===== src/rtl/apb_master_bridge.sv =====
// Single-outstanding APB initiator: converts a valid/ready CPU request into an APB
// SETUP/ACCESS transfer and returns a one-cycle response pulse with optional timeout abort.
module apb_master_bridge #(
  parameter int unsigned ADDR_W  = 32,
  parameter int unsigned DATA_W  = 32,
  parameter int unsigned STRB_W  = DATA_W / 8,
  parameter int unsigned TIMEOUT = 255
) (
  input  logic              clk,
  input  logic              rst,
  input  logic              req_valid,
  output logic              req_ready,
  input  logic              req_write,
  input  logic [ADDR_W-1:0] req_addr,
  input  logic [DATA_W-1:0] req_wdata,
  input  logic [STRB_W-1:0] req_wstrb,
  output logic              resp_valid,
  output logic [DATA_W-1:0] resp_rdata,
  output logic              resp_err,
  output logic              psel,
  output logic              penable,
  output logic              pwrite,
  output logic [ADDR_W-1:0] paddr,
  output logic [DATA_W-1:0] pwdata,
  output logic [STRB_W-1:0] pstrb,
  input  logic [DATA_W-1:0] prdata,
  input  logic              pready,
  input  logic              pslverr
);

  localparam int unsigned CNT_W   = (TIMEOUT > 0) ? $clog2(TIMEOUT + 1) : 1;
  localparam int unsigned TO_LAST = (TIMEOUT > 0) ? TIMEOUT - 1 : 0;
  localparam logic [ADDR_W-1:0] ALIGN_MASK = ~ADDR_W'(STRB_W - 1);

  typedef enum logic [1:0] {IDLE, SETUP, ACCESS} state_t;

  state_t           state, state_next;
  logic [CNT_W-1:0] cnt;
  logic             accept, finish, abort, cnt_inc, timeout_hit;

  assign req_ready   = (state == IDLE);
  assign timeout_hit = (TIMEOUT > 0) && (cnt == CNT_W'(TO_LAST));

  always_ff @(posedge clk or negedge rst) begin
    if (!rst) state <= IDLE;
    else      state <= state_next;
  end

  // pready on the expiry edge is checked first so normal completion wins over abort.
  always_comb begin
    state_next = state;
    accept     = 1'b0;
    finish     = 1'b0;
    abort      = 1'b0;
    cnt_inc    = 1'b0;
    case (state)
      IDLE: begin
        if (req_valid) begin
          accept     = 1'b1;
          state_next = SETUP;
        end
      end
      SETUP: state_next = ACCESS;
      ACCESS: begin
        if (pready) begin
          finish     = 1'b1;
          state_next = IDLE;
        end else if (timeout_hit) begin
          abort      = 1'b1;
          state_next = IDLE;
        end else begin
          cnt_inc = 1'b1;
        end
      end
      default: state_next = IDLE;
    endcase
  end

  always_ff @(posedge clk or negedge rst) begin
    if (!rst) begin
      psel       <= 1'b0;
      penable    <= 1'b0;
      pwrite     <= 1'b0;
      paddr      <= '0;
      pwdata     <= '0;
      pstrb      <= '0;
      resp_valid <= 1'b0;
      resp_rdata <= '0;
      resp_err   <= 1'b0;
      cnt        <= '0;
    end else begin
      resp_valid <= 1'b0;
      if (accept) begin
        psel    <= 1'b1;
        penable <= 1'b0;
        pwrite  <= req_write;
        paddr   <= req_addr & ALIGN_MASK;
        pwdata  <= req_write ? req_wdata : '0;
        pstrb   <= req_write ? req_wstrb : '0;
      end
      if (state == SETUP) begin
        penable <= 1'b1;
        cnt     <= '0;
      end else if (cnt_inc) begin
        cnt <= cnt + CNT_W'(1);
      end
      if (finish || abort) begin
        psel       <= 1'b0;
        penable    <= 1'b0;
        resp_valid <= 1'b1;
        resp_err   <= abort | pslverr;
        resp_rdata <= (finish && !pwrite && !pslverr) ? prdata : '0;
      end
    end
  end

endmodule


===== config.mk =====
export PLATFORM = ihp-sg13g2
export DESIGN_NAME = apb_master_bridge
export DESIGN_NICKNAME = d
export VERILOG_FILES = /design/src/rtl/apb_master_bridge.sv
export SDC_FILE = /design/constraint.sdc
export NUM_CORES = 1
export LEC_CHECK = 0
export ABC_AREA = 1
export BUFFER_PORTS_ARGS = -buffer_cell sg13g2_buf_2
export CAP_MARGIN = 20
export CORE_ASPECT_RATIO = 1.1
export CORE_MARGIN = 25
export CORE_UTILIZATION = 46
export DETAILED_ROUTE_END_ITERATION = 7
export HOLD_SLACK_MARGIN = 0.12
export PLACE_DENSITY_LB_ADDON = 0.3
export SYNTH_ARGS = -nofsm -noshare
export SYNTH_HDL_FRONTEND = slang
export SYNTH_SLANG_ARGS = --single-unit
export TNS_END_PERCENT = 100

===== constraint.sdc =====
create_clock -name clk -period 1.1 [get_ports clk]
set_clock_uncertainty 0.1 [all_clocks]
set_input_delay 0.11 -clock clk [delete_from_list [all_inputs] [get_ports clk]]
set_output_delay 0.11 -clock clk [all_outputs]
set_load 0.01 [all_outputs]

==> flow_metrics.py, run 1 <==
metrics = {
    "cts": {
        "clkLatencyLatePin_ns": 0.36,
        "htreeDepth": 5,
        "clock_tree.root_cell": "buf_8",
        "numCtsBuffers": 49,
        "clockBufferDepth": 3,
        "path_clk_slew_ns": 0.02,
        "cts_sinks": 113,
        "cts_tree": "built",
    },
    "global_routing": {
        "grtUsageTotal_pct": 10.3,
        "grt_pass1_wl_um": 39400,
        "grtUsagemetal4_pct": 0.613,
        "overflow": 0,
        "antenna_found_initial": 0,
        "use_metal2_pct": 27.2,
        "grt_pass1_vias": 4955,
        "grtUsagemetal3_pct": 14.9,
        "busiest_layer": "Metal2",
        "grt_max_degree": 17,
    },
    "sta": {
        "final.setup.worst_slack_ns": -0.0140,
        "drv_slew": 0,
        "relSlewSlack_pct": 90.6,
        "setup_viol": 2,
        "fmax_mhz": 898,
        "fanout_violations": 1,
        "rsz0062_at_grt": "true",
        "fin_crit_ns": 1.11,
        "final_hold_viol_count": 0,
        "period_share_pct": 101,
        "worst_pin_slew_ns": 0.236,
    },
    "synth": {
        "syn_avg_cell_area_um2": 19.7,
        "synthTopCellsByArea": "dfrbpq_1, o21ai_1, mux2_1",
        "synthCells": 437,
        "post-synth-top-count-cell": "dfrbpq_1",
        "synthTopCellsByCount": "dfrbpq_1, inv_1, o21ai_1",
        "synth_comb_area_leader": "simple AND/OR/NAND/NOR gates",
        "ys_seq_area_share_pct": 64.4,
        "synthSimpleGateAreaFrac_pct": 11.4,
        "synthDistinctLibCells": 23,
        "ys_warn_count": 1,
        "synth.top_cell.area_share_pct": 64.4,
        "yosysTopAreaCell": "dfrbpq_1",
        "synthFlopType": "dfrbpq_1",
        "synth_xor_area_share_pct": 0,
        "synth-compound-area-share_pct": 8.02,
        "ys_seq_elements": 113,
        "synthMuxAreaShare_pct": 6.33,
        "netlist_area_um2": 8600,
    },
    "worst_setup_path": {
        "r2r-start": "state[0]",
        "cpPeakStageDelay_ns": 0.19,
        "critPathCapture": "cnt[4]",
        "crit_start": "state[0]",
        "startpoint_type": "flip-flop",
        "cp.buffers_inverters": 2,
        "crit_required_ns": 1.23,
        "critical_path.cell_chain": "buf_2 > nor3_2 > buf_2 > nand2_2 > nor2_2 > nand2b_1 > a21oi_1",
        "crit_family": "simple AND/OR/NAND/NOR gates",
        "worstSetupEndpointType": "flip-flop",
        "worstPathArrival_ns": 1.24,
        "worst_path_max_delay_cell": "dfrbpq_2",
        "cpMostUsedCell": "buf_2",
        "worst-r2r-cell-count": 7,
        "critPathKind": "flip-flop to flip-flop",
        "cp_max_fo": 4,
        "timing.rr.end": "cnt[4]",
        "r2r_slack_ns": -0.01,
        "cp.depth": 7,
    },
    "final_layout": {
        "nFillCells": 616,
        "syn_to_final_growth_pct": 68.2,
        "final_core_util_pct": 79.8,
        "drive_above_1_share_pct": 40.0,
        "regArea_um2": 5540,
        "final_nets": 966,
        "n_antenna_cell": 0,
        "layout.cells.non_filler": 873,
        "multi_input_area_um2": 2270,
    },
    "place": {
        "place_inst": 694,
        "port_buffers": 207,
        "dp_hpwl_um": 17200,
        "place.gp.congestion": 0.602,
    },
    "floorplanning": {
        "io_pins": 212,
        "die_x_um": 180,
        "dieArea_um2": 34900,
        "die_h_um": 193,
        "row_count": 37,
        "initial_core_util_pct": 47.5,
        "nWellTaps": 0,
        "coreArea_um2": 18100,
    },
    "routing": {
        "ant_nets": 0,
        "first_pass_iters": 4,
        "route.metal3.wl_um": 11000,
        "wirelength_um": 27000,
        "drtIter0Drc": 299,
        "wl_per_cell_um": 30.9,
        "vias": 4709,
        "vias_per_cell": 5.39,
        "dr_wl_metal4_um": 1090,
        "metal2_length_um": 14800,
        "drc": 0,
    },
    "power": {
        "powerDensity_nw_per_um2": 1340,
        "p_leak_nw": 404,
        "ir_drop_mv": 12.7,
    },
    "status": {
        "violations": "max-fanout violations, negative setup slack",
        "status": "finished, violations left",
    },
    "flow_run": {
        "drv_cap": 0,
    },
    "worst_hold_path": {
        "hp-class": "flip-flop to flip-flop",
    },
}
how the worst min path moves through the flow:
stage	startpoint	endpoint	slack, ns	cells past startpoint
5_1_grt	req_wdata[28]	pwdata[28]	0.18	4
4_1_cts	prdata[2]	resp_rdata[2]	0.17	4
6_report	pwdata[11]	pwdata[11]	0.19	2
3_3_place_gp	prdata[11]	resp_rdata[11]	0.17	3
3_5_place_dp	prdata[19]	resp_rdata[19]	0.18	3
2_1_floorplan	prdata[10]	resp_rdata[10]	0.10	2
sequential cells by signal (all words and copies together), names as in the netlist:
name,count
psel,1
resp_err,1
pstrb,4
cnt,8
resp_rdata,32
resp_valid,1
state,2
pwrite,1
paddr,30
penable,1
pwdata,32
logic make-up (layout without fill, tap and decap cells):
group	Yosys count	in the layout
AND/OR/NAND/NOR	114	114
flip-flops	113	113
buffers and inverters	103	538
AO/OA/AOI/OAI	76	76
multiplexers	30	30
other	1	2
cells in the final DEF (no fill, tap or decap), drive strengths merged:
master and n:
buf 338, dfrbpq 113, dlygate4sd3 103, inv 97, nand2 87, o21ai 72
mux2 30, nor2 13, nor3 6, a21oi 4, nand3 3, nand2b 2
tielo 2, nor2b 2, nand4 1
power by group:
group          internal, mW  switching [mW]
Sequential             8.05           0.669
Combinational          2.36            2.21
Clock                  4.34            1.73
Total                  14.8            4.62
through the flow:
| stage | power [mW] | setup TNS [ns] | instance area (um^2) | hold slack [ns] | worst slack, ns |
|---|---|---|---|---|---|
| finish | 19.4 | -0.0172 | 14500 | 0.185 | -0.0140 |
| global route | 20.1 | -1.85 | 14500 | 0.178 | -0.0799 |
| CTS | 19.1 | -0.0146 | 14300 | 0.173 | -0.0136 |
| detailed placement | 12.7 | -0.769 | 10900 | 0.176 | -0.0382 |
| global placement | 12.6 | 0 | 10900 | 0.175 | 0.00810 |
| floorplan | 10.4 | 0 | 8610 | 0.103 | 0.107 |
timing repair:
action | in CTS | in global routing
endpoints found under the setup margin | 50 | 62
hold buffers | 103 | 0
gates resized for setup | 11 | 23
endpoints found under the hold margin | 138 | 0
setup buffers | 7 | 7
pin swaps | 2 | 12
worst reg2reg max path: stages (launching register included):
cell and delay (ns):
dfrbpq_2 0.19, buf_2 0.08, nor3_2 0.09, buf_2 0.11, nand2_2 0.09, nor2_2 0.10
nand2b_1 0.12, a21oi_1 0.09
area by class of cell:
class | count | share of cell area [%]
clock buffers | 49 | 10.4
clock inverters | 15 | 0.564
inverters | 82 | 3.22
multi-input cells | 220 | 15.7
flip-flops and latches | 113 | 38.3
tie cells | 2 | 0.100
repair buffers | 392 | 31.7
per-layer routing:
layer	part of all wire, %	vias up
Metal2	55	2242
Metal4	4.0	0
Metal1	-	2314
Metal5	0	-
Metal3	41	153
Note: power is estimated with default switching activity, not from simulation.
==> run 2: changes to the inputs <==
--- a/config.mk
+++ b/config.mk
@@ -17,4 +17,4 @@
 export SYNTH_ARGS = -nofsm -noshare
 export SYNTH_HDL_FRONTEND = slang
 export SYNTH_SLANG_ARGS = --single-unit
-export TNS_END_PERCENT = 100
+export TNS_END_PERCENT = 20
==> constraint.sdc (replaced) <==
create_clock -name clk -period 1.05 [get_ports clk]
set_clock_uncertainty 0.1 [all_clocks]
set_input_delay 0.105 -clock clk [delete_from_list [all_inputs] [get_ports clk]]
set_output_delay 0.105 -clock clk [all_outputs]
set_load 0.01 [all_outputs]
==> flow_metrics.py, run 2 (same netlist as run 1, synthesis figures left out) <==
metrics = {
    "global_routing": {
        "overflow": 0,
        "antenna_found_initial": 0,
        "grt_max_degree": 17,
        "grt_pass1_vias": 4822,
        "grt_pass1_wl_um": 37600,
        "grtUsageTotal_pct": 9.84,
    },
    "final_layout": {
        "n_antenna_cell": 0,
        "layout_commonest_cell": "buf_2",
        "mostFrequentLayoutCells": "buf_2, dfrbpq_1, dlygate4sd3_1, inv_1, o21ai_1",
        "largestRegisters": "pwdata x32, resp_rdata x32, paddr x30",
        "drive_above_1_share_pct": 40.2,
        "final_core_util_pct": 79.5,
        "final_nets": 959,
        "syn_to_final_growth_pct": 67.5,
    },
    "routing": {
        "drtIter0Drc": 290,
        "vias_per_cell": 5.37,
        "first_pass_iters": 4,
        "wirelength_um": 26600,
        "wl_per_cell_um": 30.7,
        "vias": 4652,
        "drc": 0,
        "ant_nets": 0,
    },
    "place": {
        "place.gp.congestion": 0.577,
        "port_buffers": 207,
        "dp_hpwl_um": 16900,
    },
    "status": {
        "status": "finished, violations left",
        "violations": "max-fanout violations, negative setup slack",
    },
    "worst_setup_path": {
        "startpoint_type": "flip-flop",
        "crit_required_ns": 1.17,
        "cp.buffers_inverters": 3,
        "critical_path.cell_chain": "nor2_2 > nand2_2 > inv_4 > nand2_2 > buf_8 > buf_4 > o21ai_1",
        "crit_family": "simple AND/OR/NAND/NOR gates",
        "cpPeakStageDelay_ns": 0.20,
        "r2r_slack_ns": -0.006,
        "worstPathArrival_ns": 1.18,
        "cp_max_fo": 8,
        "worstSetupEndpointType": "flip-flop",
        "worst_path_max_delay_cell": "dfrbpq_2",
        "cpMostUsedCell": "nand2_2",
        "critPathKind": "flip-flop to flip-flop",
    },
    "cts": {
        "numCtsBuffers": 49,
        "htreeDepth": 5,
        "path_clk_slew_ns": 0.02,
        "cts_sinks": 113,
        "clockBufferDepth": 3,
        "clock_tree.root_cell": "buf_8",
        "cts_tree": "built",
        "clkLatencyLatePin_ns": 0.36,
    },
    "power": {
        "total_power_mw": 20.2,
        "p_leak_nw": 413,
        "ir_drop_mv": 21.5,
        "powerDensity_nw_per_um2": 1400,
    },
    "sta": {
        "whs_ns": 0.183,
        "final.setup.worst_slack_ns": -0.00622,
        "relSlewSlack_pct": 90.9,
        "fmax_mhz": 947,
        "drv_slew": 0,
        "rsz0062_at_grt": "true",
        "worst_pin_slew_ns": 0.228,
        "period_share_pct": 101,
        "final_hold_viol_count": 0,
        "setup_viol": 4,
        "fanout_violations": 1,
        "fin_crit_ns": 1.06,
    },
    "flow_run": {
        "drv_cap": 0,
    },
    "floorplanning": {
        "coreArea_um2": 18100,
        "die_x_um": 180,
        "row_count": 37,
        "nWellTaps": 0,
        "initial_core_util_pct": 47.5,
        "die_h_um": 193,
        "dieArea_um2": 34900,
        "io_pins": 212,
    },
    "worst_hold_path": {
        "hp-class": "flip-flop to flip-flop",
    },
}
run 2: final cells by class:
class,count,area [um^2]
Sequential cell,113,5540
Timing Repair Buffer,385,4550
Fill cell,586,3710
Inverter,82,463
Clock buffer,49,1500
Multi-Input combinational cell,220,2260
Clock inverter,15,81.6
Tie cell,2,14.5
run 2: timing repair:
action                                 in CTS  in global routing
resized for setup                          11                 29
pin swaps                                   2                 12
hold buffers                              103                  0
setup buffers                               1                 13
setup endpoints to repair                  79                101
gates cloned                                0                  0
endpoints found under the hold margin     144                  0
run 2: final timing paths:
check / start / end / cells after the start
max in group asynchronous: rst / pstrb[0] / 4
hold reg to reg: psel / psel / 2
setup reg to reg: state[0] / pwdata[12] / 7
hold / removal: psel / psel / 2
min in group asynchronous: rst / paddr[23] / 3
setup / recovery: state[0] / pwdata[12] / 7
run 2: through the flow:
stage | worst slack [ns] | cells | instance area (um^2) | setup TNS (ns)
after detailed placement | -0.0946 | 685 | 10800 | -1.85
after global placement | -0.0101 | 684 | 10800 | -0.118
after global routing | -0.0743 | 866 | 14400 | -2.81
final | -0.00622 | 866 | 14400 | -0.0169
after CTS | -0.0245 | 853 | 14100 | -0.105
after floorplan | 0.0574 | 438 | 8610 | 0
run 2: worst register-to-register path, stage by stage (launching register included):
cell	delay, ns
dfrbpq_2	0.20
nor2_2	0.08
nand2_2	0.11
inv_4	0.05
nand2_2	0.06
buf_8	0.10
buf_4	0.10
o21ai_1	0.11
run 2: where the power goes:
group	total [mW]	internal [mW]	switching (mW)
combinational	4.76	2.44	2.32
clock	6.33	4.55	1.78
sequential	9.15	8.44	0.708
run 2: routing by layer:
| layer | wire length, um | part of all wire (%) | vias up | global-route usage (%) |
|---|---|---|---|---|
| Metal5 | 0 | 0 | - | 0 |
| Metal4 | 1100 | 4.1 | 0 | 0.130 |
| Metal3 | 10800 | 41 | 142 | 14.6 |
| Metal2 | 14700 | 55 | 2197 | 26.2 |
| Metal1 | - | - | 2313 | - |
==> run 3: changes to the inputs <==
--- a/config.mk
+++ b/config.mk
@@ -14,6 +14,8 @@
 export DETAILED_ROUTE_END_ITERATION = 7
 export HOLD_SLACK_MARGIN = 0.12
 export PLACE_DENSITY_LB_ADDON = 0.3
+export RECOVER_POWER = 100
+export REMOVE_ABC_BUFFERS = 1
 export SYNTH_ARGS = -nofsm -noshare
 export SYNTH_HDL_FRONTEND = slang
 export SYNTH_SLANG_ARGS = --single-unit
==> constraint.sdc (replaced) <==
create_clock -name clk -period 1.05 [get_ports clk]
set_clock_uncertainty 0.1 [all_clocks]
set_input_delay 0.0525 -clock clk [delete_from_list [all_inputs] [get_ports clk]]
set_output_delay 0.0525 -clock clk [all_outputs]
set_load 0.01 [all_outputs]
==> flow_metrics.py, run 3 (same netlist as run 1, synthesis figures left out) <==
metrics = {
    "place": {
        "post-place-ws_ns": -0.104,
        "port_buffers": 207,
        "dp_hpwl_um": 17200,
        "place.gp.congestion": 0.564,
        "place_inst": 694,
    },
    "sta": {
        "final.setup.worst_slack_ns": -0.0475,
        "fin_crit_ns": 1.10,
        "fmax_mhz": 911,
        "timing.setup.tns_ns": -0.719,
        "final_hold_viol_count": 0,
        "setup_viol": 40,
        "period_share_pct": 105,
        "fanout_violations": 1,
        "rsz0062_at_grt": "true",
        "drv_slew": 0,
        "relSlewSlack_pct": 89.0,
        "worst_pin_slew_ns": 0.277,
    },
    "cts": {
        "cts_tree": "built",
        "htreeDepth": 5,
        "clockBufferDepth": 3,
        "path_clk_slew_ns": 0.02,
        "cts_sinks": 113,
        "clkLatencyLatePin_ns": 0.36,
        "numCtsBuffers": 49,
        "clock_tree.root_cell": "buf_8",
    },
    "routing": {
        "dr_wl_metal4_um": 1640,
        "wl_per_cell_um": 30.8,
        "first_pass_iters": 4,
        "ant_nets": 0,
        "vias": 4767,
        "metal2_length_um": 15600,
        "wirelength_um": 27000,
        "vias_per_cell": 5.44,
        "drtIter0Drc": 335,
        "drc": 0,
        "route.metal3.wl_um": 9770,
    },
    "power": {
        "ir_drop_mv": 22.0,
        "p_int_mw": 15.0,
        "total_power_mw": 19.8,
        "pwr-share-comb_pct": 21.7,
        "powerDensity_nw_per_um2": 1380,
        "p_switching_mw": 4.79,
        "seq_power_share_pct": 46.0,
        "p_leak_nw": 402,
        "power.share.switching_pct": 24.2,
        "power.share.clock_pct": 32.3,
    },
    "floorplanning": {
        "dieArea_um2": 34900,
        "die_h_um": 193,
        "die_x_um": 180,
        "io_pins": 212,
        "row_count": 37,
        "coreArea_um2": 18100,
        "initial_core_util_pct": 47.5,
        "nWellTaps": 0,
    },
    "global_routing": {
        "grtUsageTotal_pct": 10.2,
        "overflow": 0,
        "grt_pass1_vias": 4770,
        "grt_max_degree": 17,
        "grt_pass1_wl_um": 38700,
        "antenna_found_initial": 0,
    },
    "final_layout": {
        "drive_above_1_share_pct": 27.1,
        "layout.cells.non_filler": 876,
        "mostFrequentLayoutCells": "buf_1, buf_2, dlygate4sd3_1, dfrbpq_1, inv_1",
        "n_antenna_cell": 0,
        "final_nets": 969,
        "final_core_util_pct": 78.9,
        "syn_to_final_growth_pct": 66.2,
        "layout_commonest_cell": "buf_1",
        "largestRegisters": "pwdata x32, resp_rdata x32, paddr x30",
    },
    "worst_setup_path": {
        "worst_path_max_delay_cell": "dfrbpq_1",
        "startpoint_type": "flip-flop",
        "crit_required_ns": 1.18,
        "cpPeakStageDelay_ns": 0.19,
        "cp_max_fo": 8,
        "crit_family": "buffers and inverters",
        "worstSetupEndpointType": "flip-flop",
        "critical_path.cell_chain": "inv_4 > nand2_2 > nor2_2 > nand2_2 > o21ai_1 > buf_8 > buf_16 > o21ai_1",
        "cp.buffers_inverters": 3,
        "critPathKind": "flip-flop to flip-flop",
        "worstPathArrival_ns": 1.23,
    },
    "status": {
        "status": "finished, violations left",
        "violations": "max-fanout violations, negative setup slack",
    },
    "flow_run": {
        "drv_cap": 0,
    },
    "worst_hold_path": {
        "hp-class": "input port to flip-flop",
    },
}
## run 3: power by group through the flow
| stage | Combinational (mW) | Sequential (mW) | Clock [mW] |
|---|---|---|---|
| 2_1_floorplan | 1.46 | 9.35 | 0 |
| 6_report | 4.30 | 9.11 | 6.39 |
| 3_5_place_dp | 4.20 | 9.08 | 0 |
| 4_1_cts | 4.60 | 9.08 | 6.39 |
| 3_3_place_gp | 4.11 | 9.03 | 0 |
| 5_1_grt | 4.70 | 9.24 | 6.67 |
## run 3: what timing repair did
| item | 4_1_cts | 5_1_grt |
|---|---|---|
| pin swaps | 1 | 10 |
| hold endpoints to repair | 140 | 0 |
| endpoints found under the setup margin | 62 | 75 |
| setup buffers | 0 | 3 |
| resized for setup | 15 | 18 |
| hold buffers | 115 | 0 |
## run 3: layer usage
layer   part of all wire, %  GRT usage (%)
Metal3                   36           13.1
Metal5                    0              0
Metal2                   58           29.0
Metal4                  6.1          0.796
## run 3: worst paths after layout
path / startpoint / to / slack [ns] / cells past startpoint
max in group asynchronous: rst / pwdata[18] / 0.05 / 4
max: cnt[0] / resp_rdata[0] / -0.05 / 8
max reg2reg: cnt[0] / resp_rdata[0] / -0.05 / 8
min reg2reg: pwdata[5] / pwdata[5] / 0.18 / 2
min in group asynchronous: rst / resp_rdata[7] / 0.37 / 2
min: prdata[6] / resp_rdata[6] / 0.14 / 4
## run 3: worst register-to-register path, stage by stage (launching register included)
cell,delay [ns]
dfrbpq_1,0.19
inv_4,0.04
nand2_2,0.04
nor2_2,0.05
nand2_2,0.06
o21ai_1,0.17
buf_8,0.16
buf_16,0.09
o21ai_1,0.08
## run 3: layout make-up
class | count | area, um^2
Sequential cell | 113 | 5540
Timing Repair Buffer | 395 | 4450
Fill cell | 656 | 3830
Multi-Input combinational cell | 220 | 2240
Clock buffer | 49 | 1500
Inverter | 82 | 463
Clock inverter | 15 | 81.6
Tie cell | 2 | 14.5
## run 3: stage by stage
stage	hold WS, ns	instance area [um^2]
floorplan	0.0452	8220
global placement	0.115	10900
detailed placement	0.119	10900
CTS	0.125	14400
global route	0.121	14300
finish	0.141	14300
